<file path="src/rtl/exh_stim_pkg.sv">
// Shared types and helpers for the exhaustive-stimulus capture block:
// FSM state encoding, pattern-count computation and parameter range checks.
package exh_stim_pkg;

  typedef enum logic [2:0] {
    ST_IDLE   = 3'd0,
    ST_SETTLE = 3'd1,
    ST_SAMPLE = 3'd2,
    ST_EMIT   = 3'd3,
    ST_DONE   = 3'd4
  } state_e;

  // Number of exhaustive patterns for an n-input circuit.
  function automatic int npat_f(input int n_in);
    return 1 << n_in;
  endfunction

  // Circuit width is limited so the response vector stays a practical size.
  function automatic bit n_in_legal(input int n_in);
    return (n_in >= 1) && (n_in <= 10);
  endfunction

  // At least one settle cycle is needed before the output is sampled.
  function automatic bit settle_legal(input int settle);
    return settle >= 1;
  endfunction

endpackage

</file>
<file path="src/rtl/exh_pat_counter.sv">
// Pattern register for the exhaustive sweep: synchronous clear, increment
// enable that never wraps past the all-ones terminal pattern, terminal flag.
module exh_pat_counter #(
  parameter int N_IN = 5
) (
  input  logic            clk,
  input  logic            rst,
  input  logic            clr,
  input  logic            inc,
  output logic [N_IN-1:0] pat,
  output logic            last
);

  logic [N_IN-1:0] pat_q, pat_d;

  // Next pattern: clear has priority, increment stops at the terminal pattern.
  always_comb begin
    pat_d = pat_q;
    if (clr) begin
      pat_d = '0;
    end else if (inc && !last) begin
      pat_d = pat_q + 1'b1;
    end
  end

  // Pattern register with synchronous reset.
  always_ff @(posedge clk) begin
    if (rst) begin
      pat_q <= '0;
    end else begin
      pat_q <= pat_d;
    end
  end

  assign pat  = pat_q;
  assign last = &pat_q;

endmodule

</file>
<file path="src/rtl/exh_pattern_capture.sv">
// Exhaustive-stimulus sequencer and response capture. Walks every input
// pattern in ascending order, holds each for SETTLE cycles, samples the
// circuit output, streams the (pattern, response) pair over valid/ready and
// accumulates the full response vector and ones-count.
// Optional golden comparison is built when GOLDEN_CMP_EN is defined.
module exh_pattern_capture
  import exh_stim_pkg::*;
#(
  parameter int  N_IN   = 5,
  parameter int  SETTLE = 1,
  localparam int NPAT   = npat_f(N_IN)
) (
  input  logic            CK,
  input  logic            reset,
  input  logic            start,
  output logic [N_IN-1:0] pat_out,
  input  logic            dut_out,
  output logic            busy,
  output logic            done,
  output logic            resp_valid,
  input  logic            resp_ready,
  output logic [N_IN-1:0] resp_pat,
  output logic            resp_bit,
  output logic [NPAT-1:0] resp_vec,
`ifdef GOLDEN_CMP_EN
  input  logic [NPAT-1:0] golden,
  output logic            mismatch,
  output logic [N_IN-1:0] first_mm_idx,
`endif
  output logic [N_IN:0]   ones_cnt
);

  if (!n_in_legal(N_IN)) begin : g_bad_n_in
    $error("exh_pattern_capture: N_IN must be in 1..10");
  end
  if (!settle_legal(SETTLE)) begin : g_bad_settle
    $error("exh_pattern_capture: SETTLE must be >= 1");
  end

  localparam int            CW         = (SETTLE > 1) ? $clog2(SETTLE) : 1;
  localparam logic [CW-1:0] CNT_RELOAD = CW'(SETTLE - 1);

  state_e          state_q, state_d;
  logic [CW-1:0]   cnt_q, cnt_d;
  logic [N_IN-1:0] resp_pat_q, resp_pat_d;
  logic            resp_bit_q, resp_bit_d;
  logic [NPAT-1:0] resp_vec_q, resp_vec_d;
  logic [N_IN:0]   ones_cnt_q, ones_cnt_d;
  logic            pat_clr, pat_inc, pat_last;
  logic [N_IN-1:0] pat;
`ifdef GOLDEN_CMP_EN
  logic            mismatch_q, mismatch_d;
  logic [N_IN-1:0] first_mm_q, first_mm_d;
`endif

  exh_pat_counter #(.N_IN(N_IN)) u_pat_counter (
    .clk  (CK),
    .rst  (reset),
    .clr  (pat_clr),
    .inc  (pat_inc),
    .pat  (pat),
    .last (pat_last)
  );

  // Sweep FSM next-state and capture datapath.
  always_comb begin
    state_d    = state_q;
    cnt_d      = cnt_q;
    resp_pat_d = resp_pat_q;
    resp_bit_d = resp_bit_q;
    resp_vec_d = resp_vec_q;
    ones_cnt_d = ones_cnt_q;
    pat_clr    = 1'b0;
    pat_inc    = 1'b0;
`ifdef GOLDEN_CMP_EN
    mismatch_d = mismatch_q;
    first_mm_d = first_mm_q;
`endif
    case (state_q)
      ST_IDLE, ST_DONE: begin
        if (start) begin
          pat_clr    = 1'b1;
          resp_vec_d = '0;
          ones_cnt_d = '0;
          cnt_d      = CNT_RELOAD;
          state_d    = ST_SETTLE;
`ifdef GOLDEN_CMP_EN
          mismatch_d = 1'b0;
          first_mm_d = '0;
`endif
        end
      end
      ST_SETTLE: begin
        if (cnt_q == '0) begin
          state_d = ST_SAMPLE;
        end else begin
          cnt_d = cnt_q - 1'b1;
        end
      end
      ST_SAMPLE: begin
        resp_bit_d      = dut_out;
        resp_pat_d      = pat;
        resp_vec_d[pat] = dut_out;
        // Cannot overflow: at most NPAT ones, which fits in N_IN+1 bits.
        ones_cnt_d      = ones_cnt_q + (N_IN + 1)'(dut_out);
`ifdef GOLDEN_CMP_EN
        if (dut_out != golden[pat]) begin
          mismatch_d = 1'b1;
          if (!mismatch_q) begin
            first_mm_d = pat;
          end
        end
`endif
        state_d = ST_EMIT;
      end
      ST_EMIT: begin
        // Pair is held until the writer accepts it; no resampling meanwhile.
        if (resp_ready) begin
          if (pat_last) begin
            state_d = ST_DONE;
          end else begin
            pat_inc = 1'b1;
            cnt_d   = CNT_RELOAD;
            state_d = ST_SETTLE;
          end
        end
      end
      default: begin
        state_d = ST_IDLE;
      end
    endcase
  end

  // State and capture registers; reset discards any partial sweep.
  always_ff @(posedge CK) begin
    if (reset) begin
      state_q    <= ST_IDLE;
      cnt_q      <= '0;
      resp_pat_q <= '0;
      resp_bit_q <= 1'b0;
      resp_vec_q <= '0;
      ones_cnt_q <= '0;
`ifdef GOLDEN_CMP_EN
      mismatch_q <= 1'b0;
      first_mm_q <= '0;
`endif
    end else begin
      state_q    <= state_d;
      cnt_q      <= cnt_d;
      resp_pat_q <= resp_pat_d;
      resp_bit_q <= resp_bit_d;
      resp_vec_q <= resp_vec_d;
      ones_cnt_q <= ones_cnt_d;
`ifdef GOLDEN_CMP_EN
      mismatch_q <= mismatch_d;
      first_mm_q <= first_mm_d;
`endif
    end
  end

  assign pat_out    = pat;
  assign busy       = (state_q == ST_SETTLE) || (state_q == ST_SAMPLE) || (state_q == ST_EMIT);
  assign done       = (state_q == ST_DONE);
  assign resp_valid = (state_q == ST_EMIT);
  assign resp_pat   = resp_pat_q;
  assign resp_bit   = resp_bit_q;
  assign resp_vec   = resp_vec_q;
  assign ones_cnt   = ones_cnt_q;
`ifdef GOLDEN_CMP_EN
  assign mismatch     = mismatch_q;
  assign first_mm_idx = first_mm_q;
`endif

endmodule

</file>
<file path="config.mk">
export PLATFORM = ihp-sg13g2
export DESIGN_NAME = exh_pattern_capture
export DESIGN_NICKNAME = d
export VERILOG_FILES = /design/src/rtl/exh_stim_pkg.sv /design/src/rtl/exh_pat_counter.sv /design/src/rtl/exh_pattern_capture.sv
export SDC_FILE = /design/constraint.sdc
export NUM_CORES = 1
export LEC_CHECK = 0
export BUFFER_PORTS_ARGS = -buffer_cell sg13g2_buf_2
export CAP_MARGIN = 20
export CORE_MARGIN = 20
export CORE_UTILIZATION = 50
export DETAILED_ROUTE_END_ITERATION = 10
export GPL_ROUTABILITY_DRIVEN = 0
export HOLD_SLACK_MARGIN = 0.05
export PLACE_DENSITY = 0.78
export SLEW_MARGIN = 10
export SYNTH_ARGS = -nofsm -noshare
export SYNTH_HDL_FRONTEND = slang
export SYNTH_HIERARCHICAL = 1
export SYNTH_SLANG_ARGS = --single-unit
</file>
<file path="constraint.sdc">
create_clock -name CK -period 1.48 [get_ports CK]
set_input_delay 0.074 -clock CK [delete_from_list [all_inputs] [get_ports CK]]
set_output_delay 0.074 -clock CK [all_outputs]
set_load 0.02 [all_outputs]
</file>
==> results of run 1 <==
-- worst reg2reg max path: stages, from the launching register on --
cell	delay [ns]
dfrbpq_1	0.24
and4_1	0.14
and2_1	0.10
nor4_1	0.29
and4_1	0.26
nand3b_1	0.09
nor2b_1	0.08
-- cell families (layout without fill, tap and decap cells) --
family                 after synthesis  after routing  share of synthesized area [%]
multiplexers                        33             33                          12.35
flip-flops                          52             52                          52.56
XOR/XNOR                             1              1                         0.2995
buffers and inverters               22            102                          3.557
AO/OA/AOI/OAI                       26             26                          5.054
AND/OR/NAND/NOR                    137            137                          25.87
other                                2             52                         0.2995
-- worst paths after layout --
| path | slack (ns) | cells past startpoint | end | start |
|---|---|---|---|---|
| worst max register to register | 0.17 | 6 | u_pat_counter/pat[3] | u_pat_counter/pat[3] |
| worst min-delay path | 0.07 | 3 | resp_bit | dut_out |
| worst min register to register | 0.31 | 2 | resp_pat[0] | resp_pat[0] |
| worst max-delay path | 0.17 | 6 | u_pat_counter/pat[3] | u_pat_counter/pat[3] |
-- area by class of cell --
class                   instances  area, sq um
inverters                       8        43.55
flip-flops and latches         52         2547
tie cells                      52        377.4
multi-input cells             197         2112
repair buffers                 81        689.5
clock inverters                 4        21.77
fillers                       487         3331
clock buffers                   9        130.6
-- registers in the layout (all words and copies together), names as in the netlist --
signal,flops
resp_vec,32
resp_pat,5
resp_bit,1
state_q,3
u_pat_counter/pat,5
ones_cnt,6
-- metal layers --
metal	GRT usage (%)	part of all wire [%]	up-vias	wire (um)
Metal4	0	2.5	0	221
Metal1	-	-	1169	-
Metal5	0	0	-	0
Metal2	16.96	55	935	4920
Metal3	9.920	43	33	3876
-- through the flow --
stage	setup slack, ns	total power (W)	hold slack [ns]
floorplan	0.2217	0.002053	0.1317
global placement	0.2257	0.002096	0.2863
detailed placement	0.1936	0.002098	0.2936
CTS	0.1719	0.002636	0.05410
global route	0.06216	0.002700	0.05668
finish	0.1700	0.002617	0.07146
-- synthesized netlist by cell type, types with 3 or more instances --
cell type	instances	share of area (%)
dfrbpq_1	52	53
and2_1	41	7.7
mux2_1	33	12
nand2_1	31	4.6
a21oi_1	17	3.2
nor2_1	12	1.8
nand3_1	11	2.1
buf_1	10	1.5
nor2b_1	10	1.9
inv_1	8	0.90
o21ai_1	7	1.3
nand2b_1	6	1.1
nand4_1	6	1.3
nor3_1	6	1.1
and4_1	3	0.90
nor4_1	3	0.67
nor4_2	3	1.3
-- power groups by stage --
stage / Clock (W) / Combinational, W / Sequential (W)
2_1_floorplan: 0 / 0.000107 / 0.00195
3_3_place_gp: 0 / 0.000150 / 0.00195
3_5_place_dp: 0 / 0.000151 / 0.00195
4_1_cts: 0.000567 / 0.000152 / 0.00192
5_1_grt: 0.000613 / 0.000172 / 0.00192
6_report: 0.000544 / 0.000154 / 0.00192
==> flow_metrics.env, run 1 <==
export IMPL_outcome="finished, final reports clean"
export IMPL_rsz0062_at_grt="false"
export IMPL_grt_overflow=0
export IMPL_dpl_hpwl_um=7113
export IMPL_cp_common_cell="and4_1"
export IMPL_path_buf_inv=0
export IMPL_switching_share_pct=16.60
export IMPL_cts_tree="built"
export IMPL_synth_distinct_cells=28
export IMPL_drv_fanout=0
export IMPL_grt_pass1_wl_um=13920
export IMPL_syn_area_per_cell_sq_um=17.75
export IMPL_endpoint_kind="register"
export IMPL_layout_commonest_cell="buf_2"
export IMPL_fin_util_pct=64.00
export IMPL_route_detailed_drc=0
export IMPL_dieHeight_um=138.5
export IMPL_io_buffers=56
export IMPL_synthCells=273
export IMPL_cp_top_family="simple AND/OR/NAND/NOR gates"
export IMPL_ir_worst_vdd_mv=2.968
export IMPL_worstPathCellList="and4_1 -> and2_1 -> nor4_1 -> and4_1 -> nand3b_1 -> nor2b_1"
export IMPL_fin_area_sq_um=5922
export IMPL_antenna_found_initial=0
export IMPL_finalHoldViolCount=0
export IMPL_max_freq_mhz=763.4
export IMPL_drt_iter0_markers=144
export IMPL_tightest_slew_ns=0.3033
export IMPL_vias_per_cell=5.303
export IMPL_start_util_pct=52.37
export IMPL_clockBufferDepth=2
export IMPL_path_class="reg2reg"
export IMPL_layout_common_cells="56 x buf_2, 52 x dfrbpq_1, 52 x tiehi, 41 x and2_1, 33 x mux2_1"
export IMPL_postCtsHoldBufs=0
export IMPL_clk_latency_ns=0.24
export IMPL_clkTransAtPathRegs_ns=0.05
export IMPL_stdcell_count=403
export IMPL_postCtsSetupBuffers=0
export IMPL_placed_area_sq_um=5770
export IMPL_critPathSlowestCell="nor4_1"
export IMPL_core_sq_um=9253
export IMPL_arrival_ns=1.44
export IMPL_crit_required_ns=1.61
export IMPL_dieArea_sq_um=19170
export IMPL_pin_count=57
export IMPL_cellPowerDensity_nw_per_um2=441.9
export IMPL_final_nets=406
export IMPL_taps=0
export IMPL_synth_ff_type="dfrbpq_1"
export IMPL_slew_viol_final=0
export IMPL_antenna_cells=0
export IMPL_cts_root_buf="buf_4"
export IMPL_power_frac_seq_pct=73.3
export IMPL_max_slew_margin_rel_pct=87.90
export IMPL_power_frac_comb_pct=5.9
export IMPL_grt_max_degree=9
export IMPL_drive_gt1_share_pct=17.62
export IMPL_synth_cell_area_sq_um=4846
export IMPL_area_delta_synth_final_pct=22.20
export IMPL_p_leak_nw=233.1
export IMPL_grt_pass1_vias=2231
export IMPL_cts_buffers=9
export IMPL_cts_resized=0
export IMPL_numClockSinks=52
export IMPL_clockPowerShare_pct=20.8
export IMPL_routedWlPerCell_um=22.38
export IMPL_p_switching_w=0.0004346
export IMPL_ys_warn_count=4
export IMPL_fin_worst_skew_ns=0.003067
export IMPL_h_tree_depth=3
export IMPL_min_period_ns=1.310
export IMPL_setup_viol=0
export IMPL_dieWidth_um=138.5
export IMPL_totalWireLength_um=9018
export IMPL_internal_power_w=0.002183
export IMPL_antenna_left=0
export IMPL_hp_class="in2reg"
export IMPL_critPathMaxFanout=8
export IMPL_synth_seq_cells=52
export IMPL_grt_total_usage_pct=6.500
export IMPL_dr_pass1_iters=4
export IMPL_via_count=2137
export IMPL_seq_area_frac_synth_pct=52.56
export IMPL_fin_crit_sh_pct=88.51
export IMPL_placed_cells=390
export IMPL_cap_violations=0
export IMPL_rows=25
export IMPL_cpPeakStageDelay_ns=0.29
export IMPL_setup_tns_ns=0
export IMPL_startpoint_type="register"
Note: power is estimated with default switching activity, not from simulation.
==> inputs of run 2 (changes only) <==
--- a/config.mk
+++ b/config.mk
@@ -7,8 +7,9 @@
 export LEC_CHECK = 0
 export BUFFER_PORTS_ARGS = -buffer_cell sg13g2_buf_2
 export CAP_MARGIN = 20
-export CORE_MARGIN = 20
+export CORE_MARGIN = 30
 export CORE_UTILIZATION = 50
+export CTS_CLUSTER_SIZE = 5
 export DETAILED_ROUTE_END_ITERATION = 10
 export GPL_ROUTABILITY_DRIVEN = 0
 export HOLD_SLACK_MARGIN = 0.05
==> run 2 against run 1 <==
Effect of this change:
- routed wire length grew 2.1%
- design area grew 0.46%
- first-iteration DRC count down 38%
- global-route usage shrank 1.5 points
- clock skew grew 0.0040 ns
- combinational power rose by 3%
- critical path type unchanged
==> flow_metrics.env, run 2 (synthesis results as in run 1) <==
export IMPL_outcome="finished, final reports clean"
export IMPL_slew_viol_final=0
export IMPL_dr_pass1_iters=4
export IMPL_critPathMaxFanout=7
export IMPL_grt_total_usage_pct=4.995
export IMPL_crit_required_ns=1.58
export IMPL_p_leak_nw=233.0
export IMPL_dieWidth_um=158.5
export IMPL_dpl_hpwl_um=7363
export IMPL_clockPowerShare_pct=20.5
export IMPL_worstPathCellList="and4_1 -> and2_1 -> nor4_1 -> nand3_1 -> and2_1 -> nor4_2"
export IMPL_internal_power_w=0.002186
export IMPL_hp_class="in2reg"
export IMPL_cts_root_buf="buf_4"
export IMPL_min_period_ns=1.284
export IMPL_h_tree_depth=3
export IMPL_max_slew_margin_rel_pct=87.77
export IMPL_rsz0062_at_grt="false"
export IMPL_antenna_found_initial=0
export IMPL_setup_viol=0
export IMPL_ir_worst_vdd_mv=3.721
export IMPL_drt_iter0_markers=90
export IMPL_finalHoldViolCount=0
export IMPL_largest_reg_flops=32
export IMPL_startpoint_type="register"
export IMPL_drive_gt1_share_pct=18.02
export IMPL_start_util_pct=52.37
export IMPL_cap_violations=0
export IMPL_layout_common_cells="58 x buf_2, 52 x dfrbpq_1, 52 x tiehi, 41 x and2_1, 33 x mux2_1"
export IMPL_placed_cells=391
export IMPL_clkTransAtPathRegs_ns=0.05
export IMPL_power_frac_seq_pct=73.4
export IMPL_tightest_slew_ns=0.3067
export IMPL_antenna_cells=0
export IMPL_multi_input_area_sq_um=2112
export IMPL_path_buf_inv=0
export IMPL_power_frac_comb_pct=6.1
export IMPL_cellPowerDensity_nw_per_um2=439.5
export IMPL_clockBufferDepth=2
export IMPL_cpPeakStageDelay_ns=0.29
export IMPL_io_buffers=56
export IMPL_cts_tree="built"
export IMPL_core_sq_um=9253
export IMPL_clk_latency_ns=0.24
export IMPL_dieArea_sq_um=25110
export IMPL_switching_share_pct=16.39
export IMPL_vias_per_cell=5.279
export IMPL_taps=0
export IMPL_route_detailed_drc=0
export IMPL_rows=25
export IMPL_critPathSlowestCell="nor4_1"
export IMPL_path_class="reg2reg"
export IMPL_fin_worst_skew_ns=0.007061
export IMPL_via_count=2138
export IMPL_grt_pass1_vias=2191
export IMPL_grt_overflow=0
export IMPL_antenna_left=0
export IMPL_grt_pass1_wl_um=14250
export IMPL_cp_common_cell="and2_1"
export IMPL_drv_fanout=0
export IMPL_arrival_ns=1.38
export IMPL_regArea_sq_um=2547
export IMPL_area_delta_synth_final_pct=22.76
export IMPL_fin_crit_sh_pct=86.75
export IMPL_p_switching_w=0.0004284
export IMPL_num_fill_cells=481
export IMPL_endpoint_kind="register"
export IMPL_max_freq_mhz=778.9
export IMPL_stdcell_count=405
export IMPL_final_nets=408
export IMPL_dieHeight_um=158.5
export IMPL_cp_top_family="simple AND/OR/NAND/NOR gates"
export IMPL_numClockSinks=52
export IMPL_pin_count=57
export IMPL_grt_max_degree=9
export IMPL_layout_commonest_cell="buf_2"
export IMPL_routedWlPerCell_um=22.73
export IMPL_setup_tns_ns=0
export IMPL_cts_buffers=9
export IMPL_totalWireLength_um=9206
==> run 2: worst paths after layout <==
kind	start	end	slack [ns]	depth (start not counted)
max reg2reg	u_pat_counter/pat[2]	u_pat_counter/pat[2]	0.20	6
min	resp_ready	state_q[2]	0.06	3
min reg2reg	resp_pat[2]	resp_pat[2]	0.31	2
max	u_pat_counter/pat[2]	u_pat_counter/pat[2]	0.20	6
==> run 2: worst register-to-register path, stage delays in order (launching register included) <==
cell	delay, ns
dfrbpq_1	0.23
and4_1	0.13
and2_1	0.09
nor4_1	0.29
nand3_1	0.20
and2_1	0.12
nor4_2	0.08
==> run 2: area by class of cell <==
type                            instances  area share (%)
Sequential cell                        52           42.82
Multi-Input combinational cell        197           35.50
Timing Repair Buffer                   83           12.05
Tie cell                               52           6.343
Clock buffer                            9           2.196
Inverter                                8          0.7319
Clock inverter                          4          0.3660
==> run 2: stage by stage <==
stage               setup WS [ns]  hold slack (ns)  total power [W]  cell area, sq um  util, %
finish                     0.1961          0.06120         0.002614              5949    64.29
detailed placement         0.2235           0.2733         0.002102              5781    62.47
CTS                        0.1999          0.05477         0.002631              5949    64.29
global route               0.1125          0.05697         0.002700              5949    64.29
floorplan                  0.2217           0.1317         0.002053              5209        -
global placement           0.2465           0.2671         0.002098              5781    62.47
==> run 2: power groups by stage <==
stage | Clock, W | Sequential (W) | Combinational, W
floorplan | 0 | 0.00195 | 0.000107
global placement | 0 | 0.00195 | 0.000151
detailed placement | 0 | 0.00195 | 0.000155
CTS | 0.000556 | 0.00192 | 0.000157
global route | 0.000608 | 0.00192 | 0.000176
finish | 0.000536 | 0.00192 | 0.000159
==> run 2: routing by layer <==
metal	vias to the layer above	track usage (%)	routed length, um
Metal3	30	7.835	4055
Metal2	935	12.69	5050
Metal4	0	0	100
Metal1	1173	-	-
Metal5	-	0	0
==> run 2: what timing repair did <==
action,4_1_cts,5_1_grt
setup buffers,0,0
endpoints found under the hold margin,3,0
hold buffers,1,0
gates resized for setup,0,0
==> inputs of run 3 (changes only) <==
--- a/config.mk
+++ b/config.mk
@@ -7,6 +7,7 @@
 export LEC_CHECK = 0
 export BUFFER_PORTS_ARGS = -buffer_cell sg13g2_buf_2
 export CAP_MARGIN = 20
+export CORE_ASPECT_RATIO = 1.75
 export CORE_MARGIN = 30
 export CORE_UTILIZATION = 50
 export CTS_CLUSTER_SIZE = 5
@@ -14,6 +15,7 @@
 export GPL_ROUTABILITY_DRIVEN = 0
 export HOLD_SLACK_MARGIN = 0.05
 export PLACE_DENSITY = 0.78
+export RECOVER_POWER = 50
 export SLEW_MARGIN = 10
 export SYNTH_ARGS = -nofsm -noshare
 export SYNTH_HDL_FRONTEND = slang
==> run 3 against run 2 <==
Effect of this change:
- clock skew barely moved
- sequential cell count did not move
- critical endpoint is now u_pat_counter/pat[3]
- largest cell class unchanged
- clock-buffer cell count unchanged
- critical path type unchanged
- highest routed layer unchanged
==> flow_metrics.env, run 3 (synthesis results as in run 1) <==
export IMPL_startpoint_type="register"
export IMPL_via_count=2167
export IMPL_critPathMaxFanout=8
export IMPL_hold_path_depth=3
export IMPL_hp_class="in2reg"
export IMPL_reg2reg_depth=6
export IMPL_antenna_found_initial=0
export IMPL_cellPowerDensity_nw_per_um2=444.6
export IMPL_drt_iter0_markers=148
export IMPL_numClockSinks=52
export IMPL_area_delta_synth_final_pct=21.12
export IMPL_finalHoldViolCount=0
export IMPL_min_from="start"
export IMPL_rsz0062_at_grt="false"
export IMPL_endpoint_kind="register"
export IMPL_path_class="reg2reg"
export IMPL_cts_resized=0
export IMPL_fin_crit_sh_pct=91.11
export IMPL_outcome="finished, final reports clean"
export IMPL_critPathSlowestCell="nor4_1"
export IMPL_cts_root_buf="buf_4"
export IMPL_r2r_slack_ns=0.13
export IMPL_totalWireLength_um=9613
export IMPL_largest_reg_flops=32
export IMPL_h_tree_depth=3
export IMPL_setup_viol=0
export IMPL_cpPeakStageDelay_ns=0.31
export IMPL_min_period_ns=1.348
export IMPL_core_sq_um=9500
export IMPL_io_buffers=56
export IMPL_clk_latency_ns=0.24
export IMPL_routedWlPerCell_um=23.68
export IMPL_cap_violations=0
export IMPL_grt_pass1_vias=2137
export IMPL_antenna_cells=0
export IMPL_vias_per_cell=5.337
export IMPL_dr_pass1_iters=4
export IMPL_p_total_w=0.002610
export IMPL_dieArea_sq_um=25570
export IMPL_placed_area_sq_um=5777
export IMPL_ir_worst_vdd_mv=4.032
export IMPL_tightest_slew_ns=0.3408
export IMPL_drv_fanout=0
export IMPL_multi_input_area_sq_um=2107
export IMPL_arrival_ns=1.48
export IMPL_pin_count=57
export IMPL_regArea_sq_um=2547
export IMPL_start_util_pct=51.01
export IMPL_grt_overflow=0
export IMPL_slew_viol_final=0
export IMPL_clkTransAtPathRegs_ns=0.05
export IMPL_grt_pass1_wl_um=14950
export IMPL_p_leak_nw=248.3
export IMPL_dpl_hpwl_um=7832
export IMPL_drive_gt1_share_pct=5.419
export IMPL_num_fill_cells=529
export IMPL_max_freq_mhz=741.6
export IMPL_final_nets=409
export IMPL_postCtsSetupBuffers=0
export IMPL_cts_tree="built"
export IMPL_route_detailed_drc=0
export IMPL_crit_required_ns=1.61
export IMPL_setup_tns_ns=0
export IMPL_clockBufferDepth=2
export IMPL_rows=34
export IMPL_setup_worst_path_start="u_pat_counter/pat[3]"
export IMPL_grt_total_usage_pct=5.437
export IMPL_layout_commonest_cell="buf_1"
export IMPL_antenna_left=0
export IMPL_taps=0
export IMPL_whs_endpoint="state_q[2]"
export IMPL_fin_area_sq_um=5870
export IMPL_layout_common_cells="74 x buf_1, 52 x dfrbpq_1, 52 x tiehi, 41 x and2_1, 33 x mux2_1"
export IMPL_worstPathCellList="and4_1 -> and2_1 -> nor4_1 -> and4_1 -> nand3b_1 -> nor2b_1"
export IMPL_cts_buffers=9
export IMPL_grt_max_degree=9
export IMPL_reg2reg_from="u_pat_counter/pat[3]"
export IMPL_fin_worst_skew_ns=0.007176
export IMPL_max_slew_margin_rel_pct=86.41
export IMPL_fin_util_pct=61.78
export IMPL_dieWidth_um=134.4
export IMPL_reg2reg_to="u_pat_counter/pat[3]"
export IMPL_cp_common_cell="and4_1"
export IMPL_dieHeight_um=190.2
## run 3: changes by cell type in the layout (fill, tap and decap cells not counted)
cell           previous run  this run
buf_1                    24        74
buf_2                    58         8
dlygate4sd3_1             1         2
nand2b_1                  6         7
nand2b_2                  1         0
## run 3: worst max path at each step
| stage | end | slack (ns) | cells after the start |
|---|---|---|---|
| CTS | u_pat_counter/pat[3] | 0.14 | 6 |
| global placement | u_pat_counter/pat[3] | 0.21 | 6 |
| global route | u_pat_counter/pat[3] | 0.06 | 6 |
| floorplan | u_pat_counter/pat[3] | 0.22 | 6 |
| finish | u_pat_counter/pat[3] | 0.13 | 6 |
| detailed placement | u_pat_counter/pat[3] | 0.16 | 6 |
## run 3: per-layer routing
layer   track usage (%)  part of all wire, %  wire (um)
Metal2            15.50                   60       5721
Metal3            7.152                   39       3716
Metal4                0                  1.8        175
Metal5                0                    0          0
## run 3: where the power goes
part	switching (W)	internal, W
Sequential	0.0000103	0.00191
Combinational	0.000116	0.0000413
Clock	0.000300	0.000232
## run 3: cell type report
type,count,area share [%]
repair buffers,84,10.94
inverters,8,0.7419
clock buffers,9,2.226
clock inverters,4,0.3709
tie cells,52,6.430
multi-input cells,197,35.89
flip-flops and latches,52,43.40
## run 3: timing repair
item | CTS | global route
hold buffers | 2 | 0
setup endpoints to repair | 0 | 0
hold endpoints to repair | 2 | 0
## run 3: stage by stage
stage / hold slack (ns) / std cells / worst slack, ns
after CTS: 0.06064 / 406 / 0.1393
after global placement: 0.2873 / 391 / 0.2075
after floorplan: 0.1317 / 323 / 0.2217
final: 0.07287 / 406 / 0.1315
after global routing: 0.05954 / 406 / 0.05632
after detailed placement: 0.2947 / 391 / 0.1619
## run 3: worst max-delay path: cells and delay by family, from the launching register on
| kind | cells | cell delay, ns |
|---|---|---|
| flip-flops | 1 | 0.25 |
| AND/OR/NAND/NOR | 6 | 0.99 |
